## src/rtl/mem_port_arbiter.sv

```systemverilog
// Two-requester arbiter for a shared memory read port and write port, each with its own
// round-robin pointer. Optional grant/stall counters are built when MEM_ARB_STATS_EN is defined.
module mem_port_arbiter #(
  parameter int unsigned ADDR_W = 32,
  parameter int unsigned DATA_W = 32,
  parameter int unsigned RD_LAT = 1
) (
  input  logic              clk,
  input  logic              reset,
  input  logic              r0_valid,
  input  logic              r0_we,
  input  logic [ADDR_W-1:0] r0_addr,
  input  logic [DATA_W-1:0] r0_wdata,
  output logic              r0_ready,
  output logic              r0_rvalid,
  output logic [DATA_W-1:0] r0_rdata,
  input  logic              r1_valid,
  input  logic              r1_we,
  input  logic [ADDR_W-1:0] r1_addr,
  input  logic [DATA_W-1:0] r1_wdata,
  output logic              r1_ready,
  output logic              r1_rvalid,
  output logic [DATA_W-1:0] r1_rdata,
`ifdef MEM_ARB_STATS_EN
  output logic [31:0]       stat_grants0,
  output logic [31:0]       stat_grants1,
  output logic [31:0]       stat_stalls,
`endif
  output logic [ADDR_W-1:0] mem_raddr,
  input  logic [DATA_W-1:0] mem_rdata,
  output logic              mem_wen,
  output logic [ADDR_W-1:0] mem_waddr,
  output logic [DATA_W-1:0] mem_wdata
);

  logic rd_c0, rd_c1, wr_c0, wr_c1;
  logic rd_gnt0, rd_gnt1, wr_gnt0, wr_gnt1;
  logic rd_last_q, rd_last_d, wr_last_q, wr_last_d;
  logic [RD_LAT-1:0] trk_vld_q, trk_vld_d, trk_own_q, trk_own_d;

  // A pointer value of 1 means requester 1 won the last contest, so requester 0 wins the next.
  always_comb begin
    rd_c0     = r0_valid & ~r0_we;
    rd_c1     = r1_valid & ~r1_we;
    wr_c0     = r0_valid & r0_we;
    wr_c1     = r1_valid & r1_we;
    rd_gnt0   = 1'b0;
    rd_gnt1   = 1'b0;
    wr_gnt0   = 1'b0;
    wr_gnt1   = 1'b0;
    rd_last_d = rd_last_q;
    wr_last_d = wr_last_q;
    if (!reset) begin
      if (rd_c0 && rd_c1) begin
        rd_gnt0   = rd_last_q;
        rd_gnt1   = ~rd_last_q;
        rd_last_d = ~rd_last_q;
      end else begin
        rd_gnt0 = rd_c0;
        rd_gnt1 = rd_c1;
      end
      if (wr_c0 && wr_c1) begin
        wr_gnt0   = wr_last_q;
        wr_gnt1   = ~wr_last_q;
        wr_last_d = ~wr_last_q;
      end else begin
        wr_gnt0 = wr_c0;
        wr_gnt1 = wr_c1;
      end
    end
  end

  assign r0_ready  = rd_gnt0 | wr_gnt0;
  assign r1_ready  = rd_gnt1 | wr_gnt1;
  assign mem_raddr = rd_gnt0 ? r0_addr : (rd_gnt1 ? r1_addr : '0);
  assign mem_wen   = wr_gnt0 | wr_gnt1;
  assign mem_waddr = wr_gnt0 ? r0_addr : (wr_gnt1 ? r1_addr : '0);
  assign mem_wdata = wr_gnt0 ? r0_wdata : (wr_gnt1 ? r1_wdata : '0);

  // Response tracker: stage 0 takes the current read grant, the top stage lines up with mem_rdata.
  always_comb begin
    trk_vld_d = RD_LAT'({trk_vld_q, rd_gnt0 | rd_gnt1});
    trk_own_d = RD_LAT'({trk_own_q, rd_gnt1});
  end

  assign r0_rvalid = ~reset & trk_vld_q[RD_LAT-1] & ~trk_own_q[RD_LAT-1];
  assign r1_rvalid = ~reset & trk_vld_q[RD_LAT-1] & trk_own_q[RD_LAT-1];
  assign r0_rdata  = r0_rvalid ? mem_rdata : '0;
  assign r1_rdata  = r1_rvalid ? mem_rdata : '0;

  always_ff @(posedge clk) begin
    if (reset) begin
      rd_last_q <= 1'b1;
      wr_last_q <= 1'b1;
      trk_vld_q <= '0;
      trk_own_q <= '0;
    end else begin
      rd_last_q <= rd_last_d;
      wr_last_q <= wr_last_d;
      trk_vld_q <= trk_vld_d;
      trk_own_q <= trk_own_d;
    end
  end

`ifdef MEM_ARB_STATS_EN
  localparam int unsigned STAT_W = 32;

  logic              stall_c;
  logic [STAT_W-1:0] grants0_q, grants0_d, grants1_q, grants1_d, stalls_q, stalls_d;

  // Saturating counters; a stall is any cycle where a valid requester is held off.
  always_comb begin
    stall_c   = (r0_valid & ~r0_ready) | (r1_valid & ~r1_ready);
    grants0_d = grants0_q;
    grants1_d = grants1_q;
    stalls_d  = stalls_q;
    if (r0_ready && (grants0_q != '1)) grants0_d = grants0_q + STAT_W'(1);
    if (r1_ready && (grants1_q != '1)) grants1_d = grants1_q + STAT_W'(1);
    if (stall_c && (stalls_q != '1))   stalls_d  = stalls_q + STAT_W'(1);
  end

  always_ff @(posedge clk) begin
    if (reset) begin
      grants0_q <= '0;
      grants1_q <= '0;
      stalls_q  <= '0;
    end else begin
      grants0_q <= grants0_d;
      grants1_q <= grants1_d;
      stalls_q  <= stalls_d;
    end
  end

  assign stat_grants0 = grants0_q;
  assign stat_grants1 = grants1_q;
  assign stat_stalls  = stalls_q;
`endif

endmodule

```

## config.mk

```make
export PLATFORM = asap7
export DESIGN_NAME = mem_port_arbiter
export DESIGN_NICKNAME = d
export VERILOG_FILES = /design/src/rtl/mem_port_arbiter.sv
export SDC_FILE = /design/constraint.sdc
export NUM_CORES = 1
export LEC_CHECK = 0
export BUFFER_PORTS_ARGS = -buffer_cell BUFx4_ASAP7_75t_R
export CAP_MARGIN = 25
export CORE_ASPECT_RATIO = 1.1
export CORE_UTILIZATION = 33
export CORNER = BC
export CTS_CLUSTER_SIZE = 25
export DETAILED_ROUTE_END_ITERATION = 10
export GPL_TIMING_DRIVEN = 0
export PLACE_DENSITY = 0.85
export SLEW_MARGIN = 15
export SYNTH_ARGS = -nofsm -noshare
export SYNTH_HDL_FRONTEND = slang
export SYNTH_SLANG_ARGS = --single-unit
```

## constraint.sdc

```tcl
# times in ps, capacitances in fF
create_clock -name clk -period 174 [get_ports clk]
set_input_delay 0 -clock clk [delete_from_list [all_inputs] [get_ports clk]]
set_output_delay 0 -clock clk [all_outputs]
set_load 1 [all_outputs]
```

==> tab_implementation.tex, run 1 <==
\begin{tabular}{lr}
\hline
Metric & Value \\
\hline
\multicolumn{2}{l}{\textbf{Power}} \\
Power density over the cells & approximately 7400 mW/mm\^{}2 \\
Fraction of power spent switching nets & just under 30\% \\
Fraction of power consumed by the clock network & around 7.3\% \\
Sequential fraction of design power & roughly 7.5\% \\
Sw Pwr & around 150 uW \\
Combinational cell fraction of total power & a little under nine tenths \\
Leakage Power & around 0.056 uW \\
Cell-internal power & between 300 and 400 uW \\
Peak supply drop & roughly 2.7 mV \\
\multicolumn{2}{l}{\textbf{Layout}} \\
Number of standard cells in the final layout excluding fillers & between 600 and 700 \\
Antenna Cells & 0 \\
Register cell area after layout & approximately 1.2 um\^{}2 \\
Ratio of cells with drive above 1 in the final layout & about nine tenths \\
Filler cell count & between 400 and 500 \\
Total number of nets in the final design & approximately 770 \\
Area of the multi-input gates & $\sim$24 um\^{}2 \\
Layout-stage area growth over the synthesis result & 142\% \\
Post-route cell area & around 68 um\^{}2 \\
\multicolumn{2}{l}{\textbf{Synth}} \\
Top area cells in the synthesized netlist & AND2x2\_ASAP7\_75t\_R (20\%), AO22x2\_ASAP7\_75t\_R (19\%), AO22x1\_ASAP7\_75t\_R (13\%) \\
Yosys warning count & 1 \\
Fraction of registers with async set/reset & 0\% \\
Sequential share of the synthesized area & between 4 and 5\% \\
Unique cell type count in the Yosys netlist & 26 \\
Synthesized cell area & between 20 and 30 um\^{}2 \\
Post-synth top flop & DFFHQNx1\_ASAP7\_75t\_R \\
Proportion of netlist area held by the largest area contributor & between 20\% and 30\% \\
Synth top cells by count & AND2x2\_ASAP7\_75t\_R (66), AO22x2\_ASAP7\_75t\_R (37), AO21x2\_ASAP7\_75t\_R (29), AO22x1\_ASAP7\_75t\_R (29), AND4x1\_ASAP7\_75t\_R (21) \\
Post-synthesis cell count & roughly 260 \\
FF+latch count, synth & 4 \\
Cell type with the highest aggregate area in the netlist & AND2x2\_ASAP7\_75t\_R \\
Post-synth net total & about 420 \\
Syn Area/Cell & 0.111 um\^{}2 \\
Cell with the most instances after synthesis & AND2x2\_ASAP7\_75t\_R \\
\multicolumn{2}{l}{\textbf{Routing}} \\
Residual DRC count & 0 \\
Total detailed-routing wirelength & around 1.7 mm \\
Routed Antenna Nets & 0 \\
Vias & around 4,300 \\
M4 WL & between 300 and 400 um \\
Initial DRT Pass Iterations & 3 \\
Sum of routed wire segments on M2 & $\sim$460 um \\
Routed length on M3 & 694 um \\
Wire length per cell after detailed routing & around 2.5 um \\
Violation count after the first detailed-routing iteration & between 50 and 60 \\
Via density per instance & around 6.4 \\
\multicolumn{2}{l}{\textbf{Global route}} \\
Maximum number of pins on one net before global-route repair & 11 \\
Wire length of the first global-routing pass & 2.33 mm \\
Number of global-route vias before repair & $\sim$4,200 \\
Total routing resource utilization after global routing & 14.9\% \\
Total global routing overflow & 0 \\
\multicolumn{2}{l}{\textbf{CTS}} \\
Clock transition at the register clock pins on the worst setup and hold paths after CTS & between 7 and 8 ps \\
Number of clock sinks & 4 \\
Longest Clk Path Bufs & 2 \\
Clock root cell & BUFx2\_ASAP7\_75t\_R \\
Clock tree from TritonCTS & done \\
Clock H-tree levels & 1 \\
Clock insertion delay at the later pin of the skew report & between 20 and 30 ps \\
TritonCTS buffer count & 3 \\
\multicolumn{2}{l}{\textbf{Place}} \\
Number of placed cells counting well taps & $\sim$650 \\
Detailed placer's ending HPWL & roughly 1.5 mm \\
Number of input and output port buffers inserted & about 330 \\
Area of placed instances & between 60 and 70 um\^{}2 \\
Final weighted congestion in routability-driven placement & $\sim$0.62 \\
Pre-CTS worst setup slack & roughly 12 ps \\
\multicolumn{2}{l}{\textbf{Setup path}} \\
Start-to-end type of the worst setup path & reg2out \\
Type of element launching the critical path & flip-flop \\
Data arrival time of the worst path & about 180 ps \\
Setup slack of the worst register-to-register path & between 60 and 70 ps \\
Cell count of the worst reg-to-reg path & 2 \\
Highest net fanout along the worst path & 10 \\
Required time at the endpoint of the critical path & about 170 ps \\
Nature of the critical path endpoint & output port \\
Startpoint of the lowest-slack register-to-register path & rd\_last\_q\$\_SDFFE\_PP1P\_ \\
Reg-to-reg endpoint & trk\_own\_q\$\_SDFF\_PP0\_ \\
\multicolumn{2}{l}{\textbf{STA}} \\
Tightest slew margin relative to the limit & roughly 90\% \\
Number of setup violations in the final report & 47 \\
Largest clock skew in the final design & roughly 1.0 ps \\
Worst Hold Slack & about 3.5 ps \\
Final min period & about 180 ps \\
Fin. max-slew vios & 0 \\
Worst slew pin tran & roughly 31 ps \\
Total Neg Setup Slack & -109 ps \\
Post-route setup slack & -5.72 ps \\
Fmax & roughly 5600 MHz \\
Final hold vios & 0 \\
RSZ-0062 raised after global routing & yes \\
Share of the cycle needed by the critical path after routing & 103\% \\
\multicolumn{2}{l}{\textbf{Die}} \\
Count of pins on the block boundary & 331 \\
Core outline area & 82.7 um\^{}2 \\
Effective utilization at floorplan & approximately 34\% \\
Height of the die & about 12 um \\
Chip width & $\sim$11 um \\
Number of placement rows & 35 \\
Die area & approximately 130 um\^{}2 \\
\multicolumn{2}{l}{\textbf{Min path}} \\
Hold wc startpoint & r0\_valid \\
Hold/Removal Path Class & in2reg \\
WHS Endpoint & trk\_vld\_q\$\_SDFF\_PP0\_ \\
Cell depth of the worst hold path & 3 \\
\multicolumn{2}{l}{\textbf{Outcome}} \\
Failing checks & setup timing \\
Run status & finished with violations \\
\multicolumn{2}{l}{\textbf{Job}} \\
Max\_cap viols & 0 \\
\hline
\end{tabular}
## worst max-delay path by stage
stage                            from       endpoint  depth (start not counted)
3_5_place_dp   wr_last_q$_SDFFE_PP1P_  mem_waddr[30]                          6
5_1_grt        wr_last_q$_SDFFE_PP1P_  mem_wdata[17]                          6
4_1_cts        wr_last_q$_SDFFE_PP1P_   mem_wdata[9]                          6
6_report       wr_last_q$_SDFFE_PP1P_  mem_wdata[17]                          6
2_1_floorplan  wr_last_q$_SDFFE_PP1P_  mem_waddr[11]                          5
3_3_place_gp   wr_last_q$_SDFFE_PP1P_  mem_waddr[30]                          6
## critical path, stage by stage, from the launching register on
cell	delay (ps)
DFFHQNx1_ASAP7_75t_R	40
AND3x2_ASAP7_75t_R	25
NOR3x1_ASAP7_75t_R	15
BUFx6f_ASAP7_75t_R	21
BUFx12f_ASAP7_75t_R	15
AO22x1_ASAP7_75t_R	18
BUFx4_ASAP7_75t_R	18
## routing by layer
metal	track usage, %	up-vias
M1	-	1645
M2	25.4	2040
M3	27.8	424
M4	11.9	188
M5	9.04	4
M6	0	0
M7	0	-
## cell type report
| cell class | instances | area share (%) |
|---|---|---|
| timing repair buffer | 341 | 54.3 |
| multi-input combinational | 214 | 34.6 |
| buffer | 31 | 5.59 |
| tap | 70 | 2.99 |
| sequential | 4 | 1.71 |
| inverter | 6 | 0.470 |
| clock buffer | 3 | 0.320 |
## per-stage QoR
stage / utilization (%) / power (uW)
floorplan: - / 172
global placement: 77.2 / 427
detailed placement: 77.2 / 429
CTS: 80.2 / 489
global route: 82.6 / 523
finish: 82.6 / 507
## power by group through the flow
stage               clock network (uW)  logic (uW)  registers, uW
CTS                               37.8         414           37.8
global placement                     0         388           38.6
global route                      39.5         445           37.9
finish                            37.1         432           37.8
detailed placement                   0         390           38.6
floorplan                            0         134           38.5
## state kept, by name, indices dropped and copies added, names as in the netlist
| signal | cells |
|---|---|
| trk_vld_q | 1 |
| trk_own_q | 1 |
| wr_last_q | 1 |
| rd_last_q | 1 |
## cells by family after synthesis
family	Yosys count	synth area share, %
AOI/OAI and AO/OA	101	45.6
xor gates and xnor gates	2	1.14
buffers and inverters	37	13.1
DFF	4	4.13
and+or+nand+nor	111	36.1
## what timing repair did
| action | CTS | global route |
|---|---|---|
| hold endpoints to repair | 2 | 0 |
| hold buffers | 2 | 0 |
| gates resized for setup | 75 | 70 |
| pin swaps | 2 | 5 |
| cloned | 0 | 4 |
| endpoints found under the setup margin | 85 | 62 |
| setup buffers | 3 | 3 |
## placed cells by master, fill, tap and decap left out, types with 10 or more instances in the layout
cell type and n:
BUFx4f_ASAP7_75t_R 11, AO22x1_ASAP7_75t_R 10, BUFx3_ASAP7_75t_R 11, BUFx2_ASAP7_75t_R 13, AO21x2_ASAP7_75t_R 29, AND2x2_ASAP7_75t_R 66
AND3x1_ASAP7_75t_R 14, AND4x1_ASAP7_75t_R 21, AO22x2_ASAP7_75t_R 56, BUFx4_ASAP7_75t_R 271, BUFx6f_ASAP7_75t_R 67
(Power assumes the default switching activity.)
==> run 2, diff against run 1 <==
- PLACE_DENSITY: 0.85 -> 0.88
==> run 2 against run 1 <==
The flow still finishes with violations (setup timing). Non-clock buffer count down 4. Register-to-register slack hardly changed. Sequential cell count unchanged. Die area unchanged. Total power is 1.2% lower. Core utilization is 0.93 points lower. Wire length down 0.73%. Final cell count down 0.60%. Sequential power about the same. Setup slack worse by 0.43 ps.
==> tab_implementation.tex, run 2 (synthesis results as in run 1) <==
\begin{tabular}{lr}
\hline
Metric & Value \\
\hline
\multicolumn{2}{l}{\textbf{Setup path}} \\
Start-to-end type of the worst setup path & reg2out \\
Delay contributed by the slowest stage of the critical path & roughly 38 ps \\
CP delay by family, top & simple AND/OR/NAND/NOR gates \\
Highest net fanout along the worst path & 10 \\
Cells along the critical path & AND3x2, OR3x2, BUFx6f, AND3x1, AO21x2, BUFx4 \\
Critical-path top delay cell & DFFHQNx1\_ASAP7\_75t\_R \\
Required time at the endpoint of the critical path & about 170 ps \\
Type of element launching the critical path & flip-flop \\
Data arrival time of the worst path & 180 ps \\
Critical path buffers and inverters & 2 \\
Nature of the critical path endpoint & output port \\
\multicolumn{2}{l}{\textbf{STA}} \\
Total Neg Setup Slack & -74.2 ps \\
Final min period & 180 ps \\
Worst slew pin tran & $\sim$30 ps \\
Final hold vios & 0 \\
Number of setup violations in the final report & 32 \\
Fmax & around 5600 MHz \\
Fin. max-slew vios & 0 \\
Share of the cycle needed by the critical path after routing & 104\% \\
Tightest slew margin relative to the limit & 90.6\% \\
RSZ-0062 raised after global routing & yes \\
Post-route setup slack & -6.15 ps \\
Largest clock skew in the final design & about 0.94 ps \\
\multicolumn{2}{l}{\textbf{Outcome}} \\
Run status & finished with violations \\
Failing checks & setup timing \\
\multicolumn{2}{l}{\textbf{Global route}} \\
Total global routing overflow & 0 \\
Maximum number of pins on one net before global-route repair & 11 \\
Wire length of the first global-routing pass & $\sim$2.4 mm \\
Number of global-route vias before repair & roughly 4,200 \\
Total routing resource utilization after global routing & 15.0\% \\
\multicolumn{2}{l}{\textbf{Layout}} \\
Number of standard cells in the final layout excluding fillers & between 600 and 700 \\
Ratio of cells with drive above 1 in the final layout & 89.2\% \\
Filler cell count & 441 \\
Most common cell after layout, fill and taps aside & BUFx4\_ASAP7\_75t\_R \\
Commonest non-fill, non-tap cells in the layout & BUFx4\_ASAP7\_75t\_R (278), BUFx6f\_ASAP7\_75t\_R (69), AND2x2\_ASAP7\_75t\_R (66) \\
Total number of nets in the final design & around 760 \\
Layout-stage area growth over the synthesis result & 139\% \\
Antenna Cells & 0 \\
\multicolumn{2}{l}{\textbf{CTS}} \\
Clock transition at the register clock pins on the worst setup and hold paths after CTS & 8 ps \\
TritonCTS buffer count & 3 \\
Clock tree from TritonCTS & done \\
Clock insertion delay at the later pin of the skew report & around 26 ps \\
Clock H-tree levels & 1 \\
Longest Clk Path Bufs & 2 \\
Number of clock sinks & 4 \\
Clock root cell & BUFx2\_ASAP7\_75t\_R \\
\multicolumn{2}{l}{\textbf{Routing}} \\
Initial DRT Pass Iterations & 3 \\
Routed Antenna Nets & 0 \\
Vias & between 4,000 and 5,000 \\
Via density per instance & $\sim$6.5 \\
Violation count after the first detailed-routing iteration & 53 \\
Total detailed-routing wirelength & 1.64 mm \\
Residual DRC count & 0 \\
Wire length per cell after detailed routing & around 2.5 um \\
\multicolumn{2}{l}{\textbf{Die}} \\
Core outline area & just over 80 um\^{}2 \\
Effective utilization at floorplan & roughly a third \\
Number of placement rows & 35 \\
Height of the die & 11.7 um \\
Count of pins on the block boundary & between 300 and 400 \\
Chip width & approximately 11 um \\
Die area & roughly 130 um\^{}2 \\
\multicolumn{2}{l}{\textbf{Job}} \\
Max\_cap viols & 0 \\
\multicolumn{2}{l}{\textbf{Place}} \\
Final weighted congestion in routability-driven placement & between 0.6 and 0.7 \\
Number of input and output port buffers inserted & about 330 \\
Detailed placer's ending HPWL & 1.44 mm \\
Number of placed cells counting well taps & about 650 \\
\multicolumn{2}{l}{\textbf{Power}} \\
Peak supply drop & between 2 and 3 mV \\
Power density over the cells & 7420 mW/mm\^{}2 \\
Leakage Power & 0.0552 uW \\
\multicolumn{2}{l}{\textbf{Min path}} \\
Hold/Removal Path Class & in2reg \\
\hline
\end{tabular}
[run 2: metrics by stage]
stage / area (um^2) / power (uW) / util, % / hold slack [ps] / worst slack (ps)
2_1_floorplan: 28.2 / 172 / - / 7.48 / 39.6
3_3_place_gp: 63.8 / 426 / 77.2 / 8.75 / 12.7
3_5_place_dp: 63.8 / 429 / 77.2 / 8.87 / 12.1
4_1_cts: 65.8 / 484 / 79.6 / 1.88 / -6.12
5_1_grt: 67.5 / 517 / 81.7 / 2.64 / -11.3
6_report: 67.5 / 501 / 81.7 / 2.95 / -6.15
[run 2: cell type report]
cell class                      instances  area (um^2)  area share [%]
Sequential cell                         4         1.17            1.73
Buffer                                 31         3.57            5.29
Timing Repair Buffer                  337         36.6            54.2
Tap cell                               70         2.04            3.02
Inverter                                6        0.321           0.475
Clock buffer                            3        0.219           0.324
Multi-Input combinational cell        214         23.6            34.9
[run 2: per-layer routing]
| layer | track usage (%) | part of all wire [%] | routed length [um] |
|---|---|---|---|
| M4 | 11.0 | 17 | 286 |
| M5 | 8.74 | 12 | 191 |
| M2 | 27.2 | 29 | 481 |
| M7 | 0 | 0 | 0 |
| M3 | 27.6 | 41 | 679 |
| M6 | 0 | 0 | 0 |
[run 2: worst paths after layout]
check / from / endpoint / slack [ps] / cells past startpoint
setup reg to reg: rd_last_q$_SDFFE_PP1P_ / trk_own_q$_SDFF_PP0_ / 67 / 2
hold reg to reg: wr_last_q$_SDFFE_PP1P_ / wr_last_q$_SDFFE_PP1P_ / 63 / 3
setup / recovery: wr_last_q$_SDFFE_PP1P_ / mem_waddr[18] / -6 / 6
hold / removal: r0_valid / trk_vld_q$_SDFF_PP0_ / 3 / 3
[run 2: report_power, final]
group | internal [uW] | total [uW] | switching [uW]
clock network | 22.7 | 37.1 | 14.5
registers | 36.9 | 37.8 | 0.891
logic | 295 | 426 | 131
total | 355 | 501 | 146
[run 2: worst register-to-register path, stage by stage, from the launching register on]
cell and delay (ps):
DFFHQNx1_ASAP7_75t_R 43, OA211x2_ASAP7_75t_R 32, BUFx6f_ASAP7_75t_R 20
[run 2: what timing repair did]
action,in CTS,in global routing
gates resized for setup,57,73
hold endpoints to repair,2,0
hold buffers,2,0
endpoints found under the setup margin,80,64
cloned,1,1
setup buffers,3,1
pin swaps,2,1
==> run 3, diff against run 2 <==
- CORE_MARGIN: default -> 1.5
==> run 3 against run 2 <==
The flow still finishes with violations (setup timing). Via count increased by 1.5%. Register-to-register slack barely moved. Critical path depth unchanged. Combinational power hardly changed. Global-route usage down 1.2 points. Non-clock buffer count grew 1. Core utilization down 0.31 points. Design area grew 0.24%. Die area increased by 19%.
==> tab_implementation.tex, run 3 (synthesis results as in run 1) <==
\begin{tabular}{lr}
\hline
Metric & Value \\
\hline
\multicolumn{2}{l}{\textbf{Outcome}} \\
Run status & finished with violations \\
Failing checks & setup timing \\
\multicolumn{2}{l}{\textbf{Routing}} \\
Wire length per cell after detailed routing & roughly 2.8 um \\
Via density per instance & 6.54 \\
Violation count after the first detailed-routing iteration & 44 \\
Initial DRT Pass Iterations & 2 \\
Total detailed-routing wirelength & around 1.9 mm \\
Residual DRC count & 0 \\
Routed Antenna Nets & 0 \\
Vias & between 4,000 and 5,000 \\
\multicolumn{2}{l}{\textbf{CTS}} \\
Longest Clk Path Bufs & 2 \\
Clock tree from TritonCTS & done \\
Clock insertion delay at the later pin of the skew report & around 25 ps \\
Clock transition at the register clock pins on the worst setup and hold paths after CTS & around 7.6 ps \\
Clock H-tree levels & 1 \\
TritonCTS buffer count & 3 \\
Clock root cell & BUFx2\_ASAP7\_75t\_R \\
Number of clock sinks & 4 \\
\multicolumn{2}{l}{\textbf{Die}} \\
Height of the die & 12.7 um \\
Number of placement rows & 35 \\
Core outline area & between 80 and 90 um\^{}2 \\
Effective utilization at floorplan & approximately a third \\
Chip width & $\sim$12 um \\
Count of pins on the block boundary & about 330 \\
Die area & 150 um\^{}2 \\
\multicolumn{2}{l}{\textbf{Power}} \\
Peak supply drop & 2.18 mV \\
Fraction of power consumed by the clock network & about 7.3\% \\
Leakage Power & between 0.05 and 0.06 uW \\
Sw Pwr & approximately 150 uW \\
Post-route total power & between 500 and 600 uW \\
Cell-internal power & 355 uW \\
Combinational cell fraction of total power & between 80 and 90\% \\
Fraction of power spent switching nets & 29.5\% \\
Sequential fraction of design power & under 10\% \\
Power density over the cells & 7440 mW/mm\^{}2 \\
\multicolumn{2}{l}{\textbf{Place}} \\
Pre-CTS worst setup slack & approximately 13 ps \\
Detailed placer's ending HPWL & 1.63 mm \\
Number of placed cells counting well taps & roughly 650 \\
Number of input and output port buffers inserted & between 300 and 400 \\
Final weighted congestion in routability-driven placement & 0.616 \\
\multicolumn{2}{l}{\textbf{STA}} \\
Worst Hold Slack & around 4.8 ps \\
Tightest slew margin relative to the limit & approximately nine tenths \\
Fin. max-slew vios & 0 \\
Final min period & 187 ps \\
Fmax & 5330 MHz \\
Post-route setup slack & -13.5 ps \\
Final hold vios & 0 \\
Share of the cycle needed by the critical path after routing & 108\% \\
RSZ-0062 raised after global routing & yes \\
Number of setup violations in the final report & between 60 and 70 \\
Worst slew pin tran & approximately 31 ps \\
Largest clock skew in the final design & 0.905 ps \\
\multicolumn{2}{l}{\textbf{Layout}} \\
Number of standard cells in the final layout excluding fillers & between 600 and 700 \\
Layout-stage area growth over the synthesis result & 140\% \\
Most common cell after layout, fill and taps aside & BUFx4\_ASAP7\_75t\_R \\
Total number of nets in the final design & 764 \\
Antenna Cells & 0 \\
Filler cell count & 437 \\
Ratio of cells with drive above 1 in the final layout & between 80\% and 90\% \\
Commonest non-fill, non-tap cells in the layout & BUFx4\_ASAP7\_75t\_R (279), BUFx6f\_ASAP7\_75t\_R (66), AND2x2\_ASAP7\_75t\_R (66) \\
\multicolumn{2}{l}{\textbf{Global route}} \\
Total routing resource utilization after global routing & 13.8\% \\
Total global routing overflow & 0 \\
Maximum number of pins on one net before global-route repair & 11 \\
Number of global-route vias before repair & between 4,000 and 5,000 \\
Wire length of the first global-routing pass & between 2 and 3 mm \\
\multicolumn{2}{l}{\textbf{Setup path}} \\
Start-to-end type of the worst setup path & reg2out \\
Nature of the critical path endpoint & output port \\
Delay contributed by the slowest stage of the critical path & between 40 and 50 ps \\
Worst setup path startpoint & wr\_last\_q\$\_SDFFE\_PP1P\_ \\
CP delay by family, top & buffers and inverters \\
Critical-path top delay cell & DFFHQNx1\_ASAP7\_75t\_R \\
Highest net fanout along the worst path & 10 \\
Required time at the endpoint of the critical path & about 170 ps \\
Data arrival time of the worst path & $\sim$190 ps \\
Most numerous cell on the critical path & BUFx6f\_ASAP7\_75t\_R \\
Critical path buffers and inverters & 3 \\
Startpoint of the lowest-slack register-to-register path & rd\_last\_q\$\_SDFFE\_PP1P\_ \\
Cells along the critical path & AND3x2, NOR3x1, BUFx6f, BUFx6f, AO21x2, BUFx4 \\
Type of element launching the critical path & flip-flop \\
\multicolumn{2}{l}{\textbf{Job}} \\
Max\_cap viols & 0 \\
\multicolumn{2}{l}{\textbf{Min path}} \\
Hold wc startpoint & r0\_valid \\
Hold/Removal Path Class & in2reg \\
\hline
\end{tabular}
[run 3: cell type report]
class	instances	area (um^2)	share of cell area (%)
Clock buffer	3	0.219	0.323
Sequential cell	4	1.17	1.72
Multi-Input combinational cell	214	23.6	34.8
Inverter	6	0.321	0.474
Buffer	31	3.69	5.45
Tap cell	70	2.04	3.02
Timing Repair Buffer	338	36.7	54.2
[run 3: tightest hold or removal path, cell delays in order]
cell and delay, ps:
BUFx4_ASAP7_75t_R 17, NAND2x1_ASAP7_75t_R 13, AOI21x1_ASAP7_75t_R 9
[run 3: per-stage QoR]
stage          instance area, um^2  utilization (%)  TNS [ps]
3_3_place_gp                  63.8             76.7         0
6_report                      67.7             81.4      -416
5_1_grt                       67.7             81.4      -684
3_5_place_dp                  63.8             76.7         0
2_1_floorplan                 28.2                -         0
4_1_cts                       66.3             79.6      -247
[run 3: power by group through the flow]
stage	Clock [uW]	Sequential (uW)	Combinational (uW)
after floorplan	0	38.5	134
after global placement	0	38.6	390
after detailed placement	0	38.6	393
after CTS	36.6	37.8	414
after global routing	39.2	37.9	443
final	36.9	37.9	429
[run 3: metal layers]
layer  share of wire, %  wire length (um)  track usage (%)
M3                   44               817             25.8
M7                    0                 0                0
M4                   18               334             11.1
M6                    0                 0                0
M5                   11               199             8.50
M2                   28               513             23.3
[run 3: what timing repair did]
action | in CTS | in global routing
resized for setup | 71 | 59
cloned | 3 | 1
setup buffers | 3 | 0
hold buffers | 2 | 0
pin swaps | 2 | 5
setup endpoints to repair | 87 | 65
endpoints found under the hold margin | 2 | 0
[run 3: worst paths after layout]
path                            end  slack, ps  depth (start not counted)
max                   mem_waddr[20]        -13                          6
min            trk_vld_q$_SDFF_PP0_          5                          3
max reg2reg    trk_own_q$_SDFF_PP0_         66                          2
min reg2reg  wr_last_q$_SDFFE_PP1P_         66                          3
